[config.mk]
export PLATFORM = asap7
export DESIGN_NAME = se_frame_streamer
export DESIGN_NICKNAME = d
export VERILOG_FILES = /design/src/rtl/se_frame_streamer.sv
export SDC_FILE = /design/constraint.sdc
export NUM_CORES = 1
export LEC_CHECK = 0
export ABC_AREA = 1
export BUFFER_PORTS_ARGS = -buffer_cell BUFx2_ASAP7_75t_R
export CAP_MARGIN = 15
export CORE_MARGIN = 2
export CORE_UTILIZATION = 55
export CORNER = BC
export CTS_CLUSTER_DIAMETER = 10
export DETAILED_ROUTE_END_ITERATION = 8
export PLACE_DENSITY = 0.89
export SETUP_SLACK_MARGIN = 40.0
export SYNTH_ARGS = -nofsm -noshare
export SYNTH_HDL_FRONTEND = slang
export SYNTH_SLANG_ARGS = --single-unit
[constraint.sdc]
# times in ps, capacitances in fF
create_clock -name clk -period 560 [get_ports clk]
set_clock_uncertainty 20 [all_clocks]
set_input_delay 84 -clock clk [delete_from_list [all_inputs] [get_ports clk]]
set_output_delay 84 -clock clk [all_outputs]
set_load 1 [all_outputs]
[src/rtl/se_frame_streamer.sv]
// Streams one frame from source memory into the SE block, then writes the SE output burst to result memory.
// Latency: start -> first read 1 cycle, first se_in_valid 3 cycles; result writes lag se_out_valid by 1 cycle.
// Backpressure: none downstream; pause only stalls read issue during STREAM, COLLECT aborts after TIMEOUT_CYCLES idle.
module se_frame_streamer #(
    parameter int DATA_WIDTH     = 16,
    parameter int IN_CHANNELS    = 16,
    parameter int IN_HEIGHT      = 56,
    parameter int IN_WIDTH       = 56,
    parameter int ADDR_WIDTH     = 16,
    parameter int TIMEOUT_CYCLES = 4096
) (
    input  logic                  clk,
    input  logic                  rst,
    input  logic                  start,
    input  logic [ADDR_WIDTH-1:0] base_addr,
    input  logic [ADDR_WIDTH-1:0] res_base_addr,
    input  logic                  pause,
    output logic                  mem_rd_en,
    output logic [ADDR_WIDTH-1:0] mem_rd_addr,
    input  logic [DATA_WIDTH-1:0] mem_rd_data,
    output logic [DATA_WIDTH-1:0] se_in_data,
    output logic                  se_in_valid,
    input  logic [DATA_WIDTH-1:0] se_out_data,
    input  logic                  se_out_valid,
    output logic                  res_wr_en,
    output logic [ADDR_WIDTH-1:0] res_wr_addr,
    output logic [DATA_WIDTH-1:0] res_wr_data,
    output logic                  busy,
    output logic                  done,
    output logic                  err_early,
    output logic                  err_timeout
);

    localparam int TOTAL = IN_HEIGHT * IN_WIDTH * IN_CHANNELS;
    localparam int IW    = $clog2(TIMEOUT_CYCLES + 1);

    localparam logic [ADDR_WIDTH:0] LAST_CNT  = (ADDR_WIDTH+1)'(TOTAL - 1);
    localparam logic [ADDR_WIDTH:0] CNT_ONE   = (ADDR_WIDTH+1)'(1);
    localparam logic [IW-1:0]       IDLE_LAST = IW'(TIMEOUT_CYCLES - 1);
    localparam logic [IW-1:0]       IDLE_ONE  = IW'(1);

    typedef enum logic [2:0] {
        S_IDLE,
        S_STREAM,
        S_DRAIN,
        S_COLLECT,
        S_DONE
    } state_t;

    state_t                state;
    logic [ADDR_WIDTH-1:0] base_q;
    logic [ADDR_WIDTH-1:0] res_base_q;
    logic [ADDR_WIDTH:0]   rd_cnt;
    logic [ADDR_WIDTH:0]   wr_cnt;
    logic [IW-1:0]         idle_cnt;
    logic                  rd_vld_q;

    // Read issue is decoded from the registered state so a pause takes effect in the same cycle.
    assign mem_rd_en   = (state == S_STREAM) && !pause;
    assign mem_rd_addr = mem_rd_en ? (base_q + rd_cnt[ADDR_WIDTH-1:0]) : '0;

    always_ff @(posedge clk or negedge rst) begin
        if (!rst) begin
            rd_vld_q    <= 1'b0;
            se_in_valid <= 1'b0;
            se_in_data  <= '0;
        end else begin
            rd_vld_q    <= mem_rd_en;
            se_in_valid <= rd_vld_q;
            if (rd_vld_q)
                se_in_data <= mem_rd_data;
        end
    end

    always_ff @(posedge clk or negedge rst) begin
        if (!rst) begin
            state       <= S_IDLE;
            base_q      <= '0;
            res_base_q  <= '0;
            rd_cnt      <= '0;
            wr_cnt      <= '0;
            idle_cnt    <= '0;
            res_wr_en   <= 1'b0;
            res_wr_addr <= '0;
            res_wr_data <= '0;
            busy        <= 1'b0;
            done        <= 1'b0;
            err_early   <= 1'b0;
            err_timeout <= 1'b0;
        end else begin
            res_wr_en <= 1'b0;
            done      <= 1'b0;
            case (state)
                S_IDLE: begin
                    if (start) begin
                        base_q      <= base_addr;
                        res_base_q  <= res_base_addr;
                        rd_cnt      <= '0;
                        wr_cnt      <= '0;
                        idle_cnt    <= '0;
                        err_early   <= 1'b0;
                        err_timeout <= 1'b0;
                        busy        <= 1'b1;
                        state       <= S_STREAM;
                    end
                end
                S_STREAM: begin
                    if (se_out_valid)
                        err_early <= 1'b1;
                    if (!pause) begin
                        rd_cnt <= rd_cnt + CNT_ONE;
                        if (rd_cnt == LAST_CNT)
                            state <= S_DRAIN;
                    end
                end
                S_DRAIN: begin
                    if (se_out_valid)
                        err_early <= 1'b1;
                    state <= S_COLLECT;
                end
                S_COLLECT: begin
                    if (se_out_valid) begin
                        res_wr_en   <= 1'b1;
                        res_wr_addr <= res_base_q + wr_cnt[ADDR_WIDTH-1:0];
                        res_wr_data <= se_out_data;
                        wr_cnt      <= wr_cnt + CNT_ONE;
                        idle_cnt    <= '0;
                        if (wr_cnt == LAST_CNT) begin
                            done  <= 1'b1;
                            state <= S_DONE;
                        end
                    end else if (idle_cnt == IDLE_LAST) begin
                        err_timeout <= 1'b1;
                        done        <= 1'b1;
                        state       <= S_DONE;
                    end else begin
                        idle_cnt <= idle_cnt + IDLE_ONE;
                    end
                end
                S_DONE: begin
                    busy  <= 1'b0;
                    state <= S_IDLE;
                end
                default: begin
                    busy  <= 1'b0;
                    state <= S_IDLE;
                end
            endcase
        end
    end

endmodule
[asap7_excerpts/config.mk]
# From asap7/config.mk (excerpt)
# A value set with ?= is a default, which the design's own settings replace.
export DONT_USE_CELLS          = *x1p*_ASAP7* *xp*_ASAP7*
export DONT_USE_CELLS          += SDF* ICG*
export MIN_ROUTING_LAYER       ?= M2
export MIN_CLK_ROUTING_LAYER   ?= M4
export MAX_ROUTING_LAYER       ?= M7
[asap7_excerpts/tech.lef]
# From asap7/lef/asap7_tech_1x_201209.lef (excerpt)
LAYER M2
  TYPE ROUTING ;
  DIRECTION HORIZONTAL ;
  WIDTH 0.018 ;
  PITCH 0.045 0.036 ;
END M2
LAYER M3
  TYPE ROUTING ;
  DIRECTION VERTICAL ;
  PITCH 0.036 ;
  WIDTH 0.018 ;
END M3
LAYER M4
  TYPE ROUTING ;
  DIRECTION HORIZONTAL ;
  PITCH 0.048 ;
  WIDTH 0.024 ;
END M4
LAYER M5
  TYPE ROUTING ;
  DIRECTION VERTICAL ;
  PITCH 0.048 ;
  WIDTH 0.024 ;
END M5
LAYER M6
  TYPE ROUTING ;
  DIRECTION HORIZONTAL ;
  PITCH 0.064 ;
  WIDTH 0.032 ;
END M6
LAYER M7
  TYPE ROUTING ;
  DIRECTION VERTICAL ;
  PITCH 0.064 ;
  WIDTH 0.032 ;
  TYPE ROUTING ;
  DIRECTION VERTICAL ;
END M7
# From asap7/lef/asap7sc7p5t_28_R_1x_220121a.lef (excerpt)
SITE asap7sc7p5t
  CLASS CORE ;
  SIZE 0.054 BY 0.270 ;
END asap7sc7p5t
[asap7_excerpts/setRC.tcl]
# From asap7/setRC.tcl (excerpt)
# kohm/um and fF/um, for estimates until the routed wires are extracted.
set_layer_rc -layer M2 -resistance 4.62311E-02 -capacitance 1.84542E-01
set_layer_rc -layer M3 -resistance 3.63251E-02 -capacitance 1.53955E-01
set_layer_rc -layer M4 -resistance 2.03083E-02 -capacitance 1.89434E-01
set_layer_rc -layer M5 -resistance 1.93005E-02 -capacitance 1.71593E-01
set_layer_rc -layer M6 -resistance 1.18619E-02 -capacitance 1.76146E-01
set_layer_rc -layer M7 -resistance 1.25311E-02 -capacitance 1.47030E-01
set_wire_rc -signal -resistance 3.23151E-02 -capacitance 1.73323E-01
set_wire_rc -clock -resistance 5.13971E-02 -capacitance 1.44549E-01
[asap7_excerpts/cells.lib]
/* An excerpt, not the whole library; the values are those that the flow read. Cells: for some kinds
   of gate, the type with the most instances after synthesis of run 1. Some cells of the worst setup
   path after synthesis of run 1 are included. Delay tables are given for some arcs of that path.
   Where several tables fit an arc's edges, the slowest sets its delay; tables that set no delay on
   this path are left out. All files have the units and conditions of the first. Other cells,
   attributes and tables are omitted. */
/* asap7/lib/NLDM/asap7sc7p5t_INVBUF_RVT_FF_nldm_220122.lib.gz */
library (asap7sc7p5t_INVBUF_RVT_FF_nldm_211120) {
  delay_model : table_lookup;
  capacitive_load_unit (1,ff);
  leakage_power_unit : "1pW";
  time_unit : "1ps";
  voltage_unit : "1V";
  input_threshold_pct_fall : 50;
  input_threshold_pct_rise : 50;
  nom_temperature : 0;
  nom_voltage : 0.77;
  output_threshold_pct_fall : 50;
  output_threshold_pct_rise : 50;
  slew_lower_threshold_pct_fall : 10;
  slew_lower_threshold_pct_rise : 10;
  slew_upper_threshold_pct_fall : 90;
  slew_upper_threshold_pct_rise : 90;
  operating_conditions (PVT_0P77V_0C) {
    process : 1;
    temperature : 0;
    voltage : 0.77;
  }
  lu_table_template (delay_template_7x7_x1) {
    variable_1 : input_net_transition;
    variable_2 : total_output_net_capacitance;
  }
  cell (INVx1_ASAP7_75t_R) {
    area : 0.04374;
    leakage_power () {
      value : 32.6162;
    }
    pin (Y) {
      direction : output;
      function : "!A";
      timing () {
        related_pin : "A";
        timing_sense : negative_unate;
        timing_type : combinational;
        cell_rise (delay_template_7x7_x1) {
          index_1 ("5, 10, 20, 40, 80, 160, 320");
          index_2 ("0.72, 1.44, 2.88, 5.76, 11.52, 23.04, 46.08");
          values ( \
            "5.14806, 7.10554, 10.9386, 18.4988, 33.611, 63.8098, 124.057", \
            "6.61307, 8.77241, 12.5882, 20.1878, 35.2695, 65.3812, 125.717", \
            "8.68634, 11.5546, 16.0743, 23.6779, 38.7117, 68.7532, 129.057", \
            "11.5826, 15.3862, 21.4407, 30.6086, 45.8807, 76.0423, 136.01", \
            "15.5679, 20.7902, 28.861, 41.2033, 59.6935, 89.9615, 149.886", \
            "21.3729, 28.3053, 39.0587, 55.8996, 80.5968, 117.616, 178.899", \
            "30.1036, 39.2435, 53.6985, 75.924, 109.691, 159.007, 233.942" \
          );
        }
      }
    }
    pin (A) {
      direction : input;
      capacitance : 0.683716;
    }
  }
}
/* asap7/lib/NLDM/asap7sc7p5t_SIMPLE_RVT_FF_nldm_211120.lib.gz */
library (asap7sc7p5t_SIMPLE_RVT_FF_nldm_250407) {
  lu_table_template (delay_template_7x7) {
    variable_1 : input_net_transition;
    variable_2 : total_output_net_capacitance;
  }
  cell (FAx1_ASAP7_75t_R) {
    area : 0.20412;
    pin (CON) {
      direction : output;
      function : "(!A * !B) + (!A * !CI) + (!B * !CI)";
      timing () {
        related_pin : "CI";
        timing_sense : negative_unate;
        timing_type : combinational;
        when : "(!A * B)";
        cell_rise (delay_template_7x7) {
          index_1 ("5, 10, 20, 40, 80, 160, 320");
          index_2 ("0.72, 1.44, 2.88, 5.76, 11.52, 23.04, 46.08");
          values ( \
            "13.4748, 17.357, 24.9282, 39.8634, 69.5852, 128.93, 247.564", \
            "14.9002, 18.8075, 26.4331, 41.4159, 71.1427, 130.533, 249.192", \
            "17.9819, 21.8717, 29.5052, 44.5427, 74.3594, 133.754, 252.422", \
            "23.0376, 27.7676, 35.8551, 50.8996, 80.7694, 140.195, 258.893", \
            "29.8491, 36.0523, 46.5197, 63.7903, 93.7402, 153.196, 271.911", \
            "39.5308, 47.439, 60.9668, 83.2717, 119.301, 179.353, 298.026", \
            "53.6574, 63.7387, 81.1901, 110.409, 157.159, 230.078, 350.627" \
          );
        }
      }
    }
    pin (SN) {
      direction : output;
      function : "(A * B * !CI) + (A * !B * CI) + (!A * B * CI) + (!A * !B * !CI)";
    }
    pin (A) {
      direction : input;
      capacitance : 2.04328;
    }
    pin (B) {
      direction : input;
      capacitance : 2.24198;
    }
    pin (CI) {
      direction : input;
      capacitance : 1.65129;
    }
  }
  cell (NOR2x1_ASAP7_75t_R) {
    area : 0.08748;
    cell_leakage_power : 45.8729;
    leakage_power () {
      value : 45.8729;
    }
    pin (Y) {
      direction : output;
      function : "(!A * !B)";
    }
    pin (A) {
      direction : input;
      capacitance : 1.08944;
    }
    pin (B) {
      direction : input;
      capacitance : 1.10419;
    }
  }
}
/* asap7/lib/NLDM/asap7sc7p5t_SEQ_RVT_FF_nldm_220123.lib */
library (asap7sc7p5t_SEQ_RVT_FF_nldm_220123) {
  cell (DFFASRHQNx1_ASAP7_75t_R) {
    area : 0.37908;
    leakage_power () {
      value : 190.671;
    }
    pin (QN) {
      direction : output;
      function : "IQN";
    }
    pin (CLK) {
      direction : input;
      capacitance : 0.503152;
    }
    pin (D) {
      direction : input;
      capacitance : 0.623429;
    }
    pin (RESETN) {
      direction : input;
      capacitance : 0.802909;
    }
    pin (SETN) {
      direction : input;
      capacitance : 1.16446;
    }
    ff (IQN,IQNN) {
      clear : "!SETN";
      clocked_on : "CLK";
      next_state : "!D";
      preset : "!RESETN";
    }
  }
}
Yosys cells after proc, flatten, opt, wreduce, memory -nomap -nowiden
Index checks and enable logic that the tools add are counted.
{ "op_classes": {"n_addsub": 5, "n_eq_ne": 16, "n_mux": 31, "bitwise_logic": 1, "n_reduce_logical": 17} }
{ "op_table": {"columns": ["op", "count"], "rows": [
  ["17-bit case mux with 2 select lines", 2],
  ["17-bit 2-to-1 mux", 3],
  ["13-bit 2-to-1 mux", 3],
  ["17-bit by 1-bit adder with 17-bit output (second input constant)", 2],
  ["17-bit by 16-bit == test with 1-bit output (second input constant)", 2],
  ["16-bit adder", 2],
  ["13-bit case mux with 2 select lines", 1],
  ["3-bit 2-to-1 mux", 6],
  ["16-bit 2-to-1 mux", 1],
  ["13-bit by 1-bit adder with 13-bit output (second input constant)", 1],
  ["13-bit by 12-bit == test with 1-bit output (second input constant)", 1],
  ["3-bit case mux with 4 select lines", 1],
  ["3-bit AND reduction", 4],
  ["1-bit 2-to-1 mux", 11],
  ["2-bit inequality test (second input constant)", 5],
  ["3-bit inequality test (second input constant)", 3],
  ["3-bit by 2-bit == test with 1-bit output (second input constant)", 2],
  ["1-bit case mux with 2 select lines", 3],
  ["2-bit AND reduction", 3],
  ["2-bit nonzero test", 3],
  ["5-bit AND reduction", 1],
  ["2-bit by 1-bit inequality test with 1-bit output (second input constant)", 2],
  ["4-bit AND reduction", 1],
  ["3-bit by 1-bit == test with 1-bit output (second input constant)", 1],
  ["other kinds (6)", 6]
]} }
{ "word_totals": {"ff_bits": 137, "inputBits": 69, "out_inout_bits": 71} }

Depth between registers and ports, before layout
Gate-level depths: netlist of run 1.
{ "logic_depth": {"depth_word": 4, "ltp_mapped": 11} }

Worst setup path after synthesis of run 1
No wires, ideal clock.
{ "synth_timing": {"kind": "register to output", "startpoint": "reg rd_cnt[0]", "endpoint": "out mem_rd_addr[14]", "arrival_time_ps": 195.8, "required_time_ps": 456.0, "path_slack_ps": 260.2, "stages_incl_launch_ff": 11, "path_buffers": 0, "cell_sequence": "DFFASRHQNx1 -> NOR2x1 -> FAx1 -> NOR2x1 -> INVx1 -> NOR2x1 -> OAI21x1 -> NOR2x1 -> INVx1 -> NAND3x1 -> AOI21x1"} }
{ "synth_via": {"elab_chain_cells": 2} }
{ "synth_rtl": {"columns": ["item", "line_no", "text"], "rows": [
  ["from (decl)", "53", "logic [ADDR_WIDTH:0] rd_cnt;"],
  ["from (signal assigned)", "111", "rd_cnt <= rd_cnt + CNT_ONE;"],
  ["16-bit adder", "60", "assign mem_rd_addr = mem_rd_en ? (base_q + rd_cnt[ADDR_WIDTH-1:0]) : '0;"],
  ["16-bit 2-to-1 mux", "60", null],
  ["to (decl)", "19", "output logic [ADDR_WIDTH-1:0] mem_rd_addr,"]
]} }
Every way passes these cells.

Worst setup path after layout of run 1
{ "layout_timing": {"startpoint": "reg state[0]", "endpoint": "out mem_rd_addr[5]"} }
{ "layout_via": {"elab_chain_cells": 3} }
{ "layout_rtl": {"columns": ["item", "line_no", "text"], "rows": [
  ["from (decl)", "50", "state_t state;"],
  ["from (signal assigned)", "77", "state <= S_IDLE;"],
  ["from (signal assigned)", "104", "state <= S_STREAM;"],
  ["from (signal assigned)", "113", "state <= S_DRAIN;"],
  ["3-bit by 1-bit == test with 1-bit output", "59", "assign mem_rd_en = (state == S_STREAM) && !pause;"],
  ["1-bit logical AND", "59", null],
  ["16-bit 2-to-1 mux", "60", null]
]} }
Every way passes these cells.

The excerpt's cells in the synthesized netlist of run 1
{ "synth_cells_by_type": {"columns": ["cell", "count", "area_um2"], "rows": [
  ["INVx1", 159, 6.955],
  ["DFFASRHQNx1", 137, 51.934],
  ["NOR2x1", 118, 10.323],
  ["FAx1", 2, 0.408],
  ["types not in the excerpt (32)", 566, 58.728],
  ["all cells", 982, 128.348]
]} }

Slew, load and delay along the worst setup path after synthesis of run 1
No wires, ideal clock.
{ "synth_launch": {"kind": "register to output", "launch_clock_arrival_ps": 0.0} }
{ "synth_path_arcs": {"columns": ["cell", "pins", "edge_in_out", "input_transition_ps", "fanout", "load_cap_fF", "cell_delay_ps", "t_out_ps"], "rows": [
  ["DFFASRHQNx1", "CLK->QN", "rise->rise", 0.0, 5, 4.58, 50.5, 50.5],
  ["NOR2x1", "B->Y", "rise->fall", 37.1, 3, 2.97, 19.6, 70.1],
  ["FAx1", "CI->CON", "fall->rise", 23.3, 2, 2.13, 26.5, 96.7],
  ["NOR2x1", "A->Y", "rise->fall", 41.4, 2, 1.30, 16.5, 113.1],
  ["INVx1", "A->Y", "fall->rise", 18.2, 2, 1.72, 11.9, 125.0],
  ["NOR2x1", "B->Y", "rise->fall", 14.9, 1, 1.22, 9.5, 134.6],
  ["OAI21x1", "A1->Y", "fall->rise", 14.6, 4, 3.88, 18.8, 153.3],
  ["NOR2x1", "B->Y", "rise->fall", 28.9, 2, 1.91, 14.3, 167.7],
  ["INVx1", "A->Y", "fall->rise", 16.5, 1, 1.42, 10.5, 178.2],
  ["NAND3x1", "A->Y", "rise->fall", 12.9, 1, 1.09, 7.9, 186.0],
  ["AOI21x1", "A2->Y", "fall->rise", 11.5, 1, 1.00, 9.8, 195.8]
]} }
{ "synth_path_end": {"arrival_time_ps": 195.8, "required_time_ps": 456.0, "path_slack_ps": 260.2} }

==> results of run 1 <==
[path summary, 6_finish.rpt]
path / startpoint / cells after the start / slack (ps) / end
min in group asynchronous: rst / 2 / 13 / res_wr_addr[15]
setup / recovery: state[0] / 7 / 125 / mem_rd_addr[5]
setup reg to reg: state[2] / 7 / 196 / base_q[11]
hold reg to reg: idle_cnt[3] / 1 / 23 / idle_cnt[3]
hold / removal: res_base_addr[12] / 2 / 12 / res_base_q[12]
max in group asynchronous: rst / 3 / 402 / se_in_data[9]
[per-stage QoR]
step	total power (uW)	hold slack, ps
CTS	1003	10.43
floorplan	567.5	19.52
finish	1000	11.96
detailed placement	632.1	21.88
global route	1033	8.120
global placement	626.8	21.01
[state kept, by name, summed over array words and instances (netlist names)]
signal / count
done: 1
state: 3
wr_cnt: 17
se_in_valid: 1
res_wr_addr: 16
res_base_q: 16
rd_vld_q: 1
err_timeout: 1
rd_cnt: 17
res_wr_en: 1
busy: 1
idle_cnt: 13
se_in_data: 16
res_wr_data: 16
err_early: 1
base_q: 16
[layout make-up]
type | instances | area share
Tap cell | 110 | 0.02112
Inverter | 166 | 0.04905
Timing Repair Buffer | 143 | 0.07102
Tie cell | 137 | 0.03945
Clock buffer | 18 | 0.02265
Sequential cell | 137 | 0.3419
Clock inverter | 14 | 0.01987
Multi-Input combinational cell | 641 | 0.4350
[power by group]
group / internal, uW / switching [uW]
clock: 193 / 180
sequential: 288 / 31.4
combinational: 138 / 170
total: 618 / 382
[layer usage]
layer | wire length, um | up-vias | part of all wire
M7 | 0 | - | 0
M6 | 0 | 0 | 0
M5 | 80 | 2 | 0.031
M4 | 323 | 71 | 0.12
M3 | 1262 | 634 | 0.48
M2 | 951 | 4956 | 0.36
M1 | - | 3476 | -
[synthesized netlist by cell type]
| library cell | number | share of area |
|---|---|---|
| INVx1 | 159 | 0.054 |
| DFFASRHQNx1 | 137 | 0.40 |
| NOR2x1 | 118 | 0.080 |
| AO21x1 | 107 | 0.073 |
| NAND2x1 | 99 | 0.067 |
| AND3x1 | 54 | 0.037 |
| OAI21x1 | 47 | 0.043 |
| AOI21x1 | 46 | 0.042 |
| XOR2x2 | 39 | 0.049 |
| AND2x2 | 34 | 0.023 |
| BUFx2 | 30 | 0.017 |
| OA21x2 | 24 | 0.019 |
| XNOR2x2 | 10 | 0.012 |
| NAND3x1 | 9 | 0.011 |
| NOR2x2 | 9 | 0.010 |
| NAND2x2 | 8 | 0.0091 |
| BUFx3 | 6 | 0.0041 |
| MAJx2 | 6 | 0.0061 |
| AOI211x1 | 4 | 0.0055 |
| INVx2 | 4 | 0.0018 |
| NOR3x1 | 4 | 0.0050 |
| OAI22x1 | 4 | 0.0045 |
| AND4x1 | 3 | 0.0024 |
| AND4x2 | 3 | 0.0027 |
| OR4x1 | 3 | 0.0024 |
| FAx1 | 2 | 0.0032 |
| INVx4 | 2 | 0.0014 |
| OA211x2 | 2 | 0.0018 |
| OR2x2 | 2 | 0.0014 |
| AND2x4 | 1 | 0.0011 |
| AND5x1 | 1 | 0.00091 |
| AO32x1 | 1 | 0.00091 |
| BUFx6f | 1 | 0.0011 |
| INVx3 | 1 | 0.00057 |
| OR3x1 | 1 | 0.00068 |
| TIEHIx1 | 1 | 0.00034 |
[worst reg2reg max path, stage delays in order (launching register included)]
cell         delay (ps)
DFFASRHQNx1          53
NAND2x2              23
NOR2x2               24
NAND2x2              62
INVx2                70
BUFx3                68
NOR2x1               16
AO21x1               13
[logic make-up (layout without fill, tap and decap cells)]
logic type                 Yosys count  count (layout)
DFF                                137             137
AOI/OAI and AO/OA                  235             235
xor gates and xnor gates            49              49
and+or+nand+nor                    349             349
adders and majority gates            8               8
other                                1             137
buffers and inverters              203             341
==> results.toml, run 1 <==
[placement]
dp_slack_ps = 190.6
portBuffers = 139
place_hpwl_um = 2047
numPlacedInstances = 1333
gpl.final_weighted_congestion = 0.5720
placed_cell_area_um2 = 145.1

[synthesis]
mapped_cells = 982
syn_area_per_cell_um2 = 0.1307
yosys.cell_types.count = 36
yosysSeqAreaShare = 0.4046
yosys.area_share.simple = 0.2550
synth_warnings = 1
yosys.area_share.adder = 0.009315
synth_seq_cells = 137
largest_family_of_logic_cells_by_synthesized_area = "simple AND/OR/NAND/NOR gates"
post_synth_instance_area_um2 = 128.3
synthXorXnorAreaFrac = 0.06123
post_synthesis_compound_gate_area_fraction = 0.1893

[sta]
max_slew_margin = 0.3690
layout_worst_path_cycle_share = 0.7766
min_tclk_post_route_ps = 434.9
crit_path_setup_slack_layout_ps = 125.1
final_max_slew_viol_count = 0
hold_violations = 0
rsz_0062_raised_after_global_routing = "false"
fmax_mhz = 2299
fin_tns_setup_ps = 0
setup_violation_total_in_the_final_timing_report = 0
worst_slew_pin_slew_ps = 201.9

[route]
detailroute.via_count = 9139
detail_route.iter0.violations = 287
ant_nets = 0
routed_via_density = 6.690
post-route-drc-count = 0
drt-wirelength-per-cell_um = 1.917
totalWireLength_um = 2618
drt-pass1-iter-count = 4

[clocking]
post-cts-setup-buffer-count = 0
clock_tree.htree_level_count = 4
clock-sinks = 137
post_cts.resized_instances = 0
clk-insertion-delay-late_ps = 64
root_buffer = "BUFx4"
post_cts_hold_buffer_count = 0
clkSlewWorstSetupHoldPaths_ps = 14
numCtsBuffers = 17
max-clock-path-buffers = 2
cts_tree = "done"

[critical_path]
worstSetupEndpointType = "output pin"
cp_top_family = "simple AND/OR/NAND/NOR gates"
worstPathRequired_ps = 456
crit_slowest_cell = "INVx1"
timing.critical_path.fanout_max = 13
nature_of_the_critical_path_startpoint = "flop"
timing.critical_path.arrival_ps = 331
max_incr_delay_on_cp_ps = 56
cp.buffers_inverters = 3
path_class = "flop to output pin"
cp_cell_sequence = "INVx1 > AND3x1 > NAND2x1 > INVx1 > OA21x2 > OA21x2 > BUFx2"

[final_layout]
finalNetCount = 1314
number_of_antenna_repair_diodes = 0
layout-drive-gt1-share = 0.2556
fin_area_um2 = 151.9
most_frequent_standard_cell_in_the_layout_excluding_fill_and_tap_cells = "INVx1"
area_taken_by_multi_input_logic_gates_um2 = 66.08
area_delta_synth_final_pct = 18.36
fin_util = 0.6742
final_cell_mix = "INVx1 (158), BUFx2 (139), DFFASRHQNx1 (137), TIEHIx1 (137), NOR2x1 (118)"
fillers = 1102
layout.area.seq_um2 = 51.93
finish.cell_count_without_fillers = 1366

[power]
power_leakage_uw = 0.08410
max-vdd-ir-drop_uv = 3935
power.density_nw_per_um2 = 6585

[global_routing]
grt_util_m3 = 0.1687
grt.busiest_layer = "M2"
groute.usage.overall = 0.08545
grt_overflow = 0
m2_routing_resource_usage_after_global_routing = 0.2001
vias_in_the_first_global_route = 8311
grt_first_pass_wirelength_um = 4150
grt_start_max_net_pins = 138
m4_usage = 0.02806

[floorplan]
dieArea_um2 = 371.6
floorplan.core_area_um2 = 225.3
die_h_um = 19.28
io_pins = 140
initial_core_util = 0.5696
row_count = 55
die_w_um = 19.28

[hold_path]
min-delay-path-class = "input port to flop"

[flow_run]
drv.max_cap_violation_count = 0

[status]
outcome = "completed"
No activity file was read; power rests on OpenSTA's default activity.
==> run 2, diff against run 1 <==
Settings changed: ABC_AREA 1 to 0, CORE_UTILIZATION 55 to 53, PLACE_DENSITY 0.89 to 0.9.
Clock period 560 ps to 370 ps, I/O delays scaled along.
==> results.toml, run 2 <==
[status]
outcome = "complete, but fails checks"
violations = "negative hold slack"

[route]
drt-wirelength-per-cell_um = 1.921
detailroute.via_count = 9437
detail_route.iter0.violations = 199
drt-pass1-iter-count = 4
post-route-drc-count = 0
routed_via_density = 6.717
wl_m2_um = 928
m4RoutedLength_um = 243
wl_m3_um = 1413
ant_nets = 0
totalWireLength_um = 2699

[global_routing]
grt_start_max_net_pins = 70
groute.usage.overall = 0.08704
grt_first_pass_wirelength_um = 4280
grt_overflow = 0
vias_in_the_first_global_route = 8751

[sta]
setup_violation_total_in_the_final_timing_report = 0
fin_worst_hold_slack_ps = -8.041
worst_slew_pin_slew_ps = 216.3
final_max_slew_viol_count = 0
crit_path_setup_slack_layout_ps = 3.400
fmax_mhz = 2728
max_slew_margin = 0.3241
fin_tns_setup_ps = 0
min_tclk_post_route_ps = 366.6
hold_violations = 3
layout_worst_path_cycle_share = 0.9908
rsz_0062_raised_after_global_routing = "true"

[synthesis]
synth_async_sr_flop_share = 1.000
post_synthesis_compound_gate_area_fraction = 0.1887
yosys.cell_types.count = 43
yosys.area_share.simple = 0.2177
syn_area_per_cell_um2 = 0.1411
mapped_cells = 865
synth_commonest_cells = "DFFASRHQNx1 (137), AO21x1 (98), INVx1 (93)"
yosys.area_share.adder = 0.02377
synth_seq_cells = 137
yosysSeqAreaShare = 0.4255
ys.flop_type = "DFFASRHQNx1"
synth_warnings = 1
synthTopCellsByArea = "DFFASRHQNx1 (43%), AO21x1 (7.0%), AND2x2 (4.9%)"
synth.largest_area_cell = "DFFASRHQNx1"
synthXorXnorAreaFrac = 0.07895
yosysMostFrequentCell = "DFFASRHQNx1"
synth.top_cell.area_share = 0.4255
post_synth_instance_area_um2 = 122.1
largest_family_of_logic_cells_by_synthesized_area = "simple AND/OR/NAND/NOR gates"

[critical_path]
worstPathRequired_ps = 295
worstSetupEndpointType = "output pin"
timing.critical_path.arrival_ps = 291
timing.critical_path.fanout_max = 4
startpoint = "rd_cnt[0]"
path_class = "flop to output pin"
nature_of_the_critical_path_startpoint = "flop"
launch_point_of_the_worst_reg_to_reg_path = "state[1]"

[clocking]
clock_tree.htree_level_count = 4
numCtsBuffers = 17
clk-insertion-delay-late_ps = 63
cts_tree = "done"
clock-sinks = 137
max-clock-path-buffers = 2
clkSlewWorstSetupHoldPaths_ps = 13
root_buffer = "BUFx4"

[final_layout]
final_cell_mix = "BUFx2 (252), DFFASRHQNx1 (137), TIEHIx1 (137)"
finalNetCount = 1353
area_delta_synth_final_pct = 28.76
layout-drive-gt1-share = 0.4587
most_frequent_standard_cell_in_the_layout_excluding_fill_and_tap_cells = "BUFx2"
finish.cell_count_without_fillers = 1405
reg.largest.list = "rd_cnt (17), wr_cnt (17)"
number_of_antenna_repair_diodes = 0
fin_util = 0.7000

[placement]
numPlacedInstances = 1211
gpl.final_weighted_congestion = 0.5628
place_hpwl_um = 1808
portBuffers = 139
dp_slack_ps = 50.40

[floorplan]
row_count = 55
die_w_um = 19.18
io_pins = 140
floorplan.core_area_um2 = 224.5
dieArea_um2 = 367.7
initial_core_util = 0.5436
die_h_um = 19.18

[power]
power.density_nw_per_um2 = 18070
max-vdd-ir-drop_uv = 5986
power_leakage_uw = 0.08579

[hold_path]
min-delay-path-class = "input port to async pin"

[flow_run]
drv.max_cap_violation_count = 0
-- run 2: cell count changes in the layout (fill, tap and decap cells not counted), sizes merged, moves of 14 or more --
cell / previous run / this run
AND3: 54 / 21
NAND2: 107 / 53
INV: 173 / 103
OR3: 1 / 26
AND2: 35 / 68
NOR2: 127 / 49
XNOR2: 10 / 30
AOI21: 46 / 7
OA21: 24 / 42
OAI21: 47 / 26
OR4: 3 / 17
BUF: 161 / 327
OR2: 2 / 33
-- run 2: worst paths after layout --
check / depth (start not counted) / end / slack (ps)
hold / removal: 1 / res_base_q[0] / -8
max in group asynchronous: 2 / se_in_data[3] / 243
min in group clk: 3 / base_q[1] / 4
setup / recovery: 10 / mem_rd_addr[14] / 3
hold reg to reg: 1 / res_wr_addr[14] / 26
setup reg to reg: 7 / wr_cnt[16] / 72
-- run 2: final cells by class --
class                   count  area, um2
tie cells                 137      5.992
fillers                   992      67.36
repair buffers            310      23.68
clock buffers              17      3.368
well taps                 110      3.208
inverters                  93      4.082
clock inverters            15      2.624
multi-input cells         586      62.29
flip-flops and latches    137      51.93
-- run 2: kinds of logic (layout without fill, tap and decap cells) --
group                      after synthesis  after routing
DFF                                    137            137
and+or+nand+nor                        291            291
xor gates and xnor gates                60             60
other                                    1            137
AOI/OAI and AO/OA                      214            214
adders and majority gates               21             21
buffers and inverters                  141            435
-- run 2: routing by layer --
metal / share of wire / GRT usage
M5: 0.042 / 0.02521
M4: 0.090 / 0.02156
M2: 0.34 / 0.1864
M7: 0 / 0
M3: 0.52 / 0.1889
M6: 0 / 0
-- run 2: report_power, final --
group / switching [uW] / internal (uW)
Clock: 272 / 288
Combinational: 606 / 757
Sequential: 178 / 739
Total: 1060 / 1780
-- run 2: what timing repair did --
item,CTS,global route
endpoints found under the setup margin,12,12
pin swaps,16,13
hold buffers,125,2
resized for setup,12,4
setup buffers,27,8
endpoints found under the hold margin,63,2
-- run 2: stage by stage --
step	total power [uW]	instance area (um2)
CTS	2813	156.2
floorplan	1917	128.0
global route	2931	157.2
finish	2840	157.2
detailed placement	2166	138.4
global placement	2145	138.4
-- run 2: worst max-delay path: stages (launching register included) --
cell,delay (ps)
DFFASRHQNx1,45
NOR2x1,15
FAx1,23
MAJx2,24
MAJx2,25
NOR3x2,16
BUFx3,17
OAI21x1,11
AND4x1,23
OR2x2,15
BUFx3,12
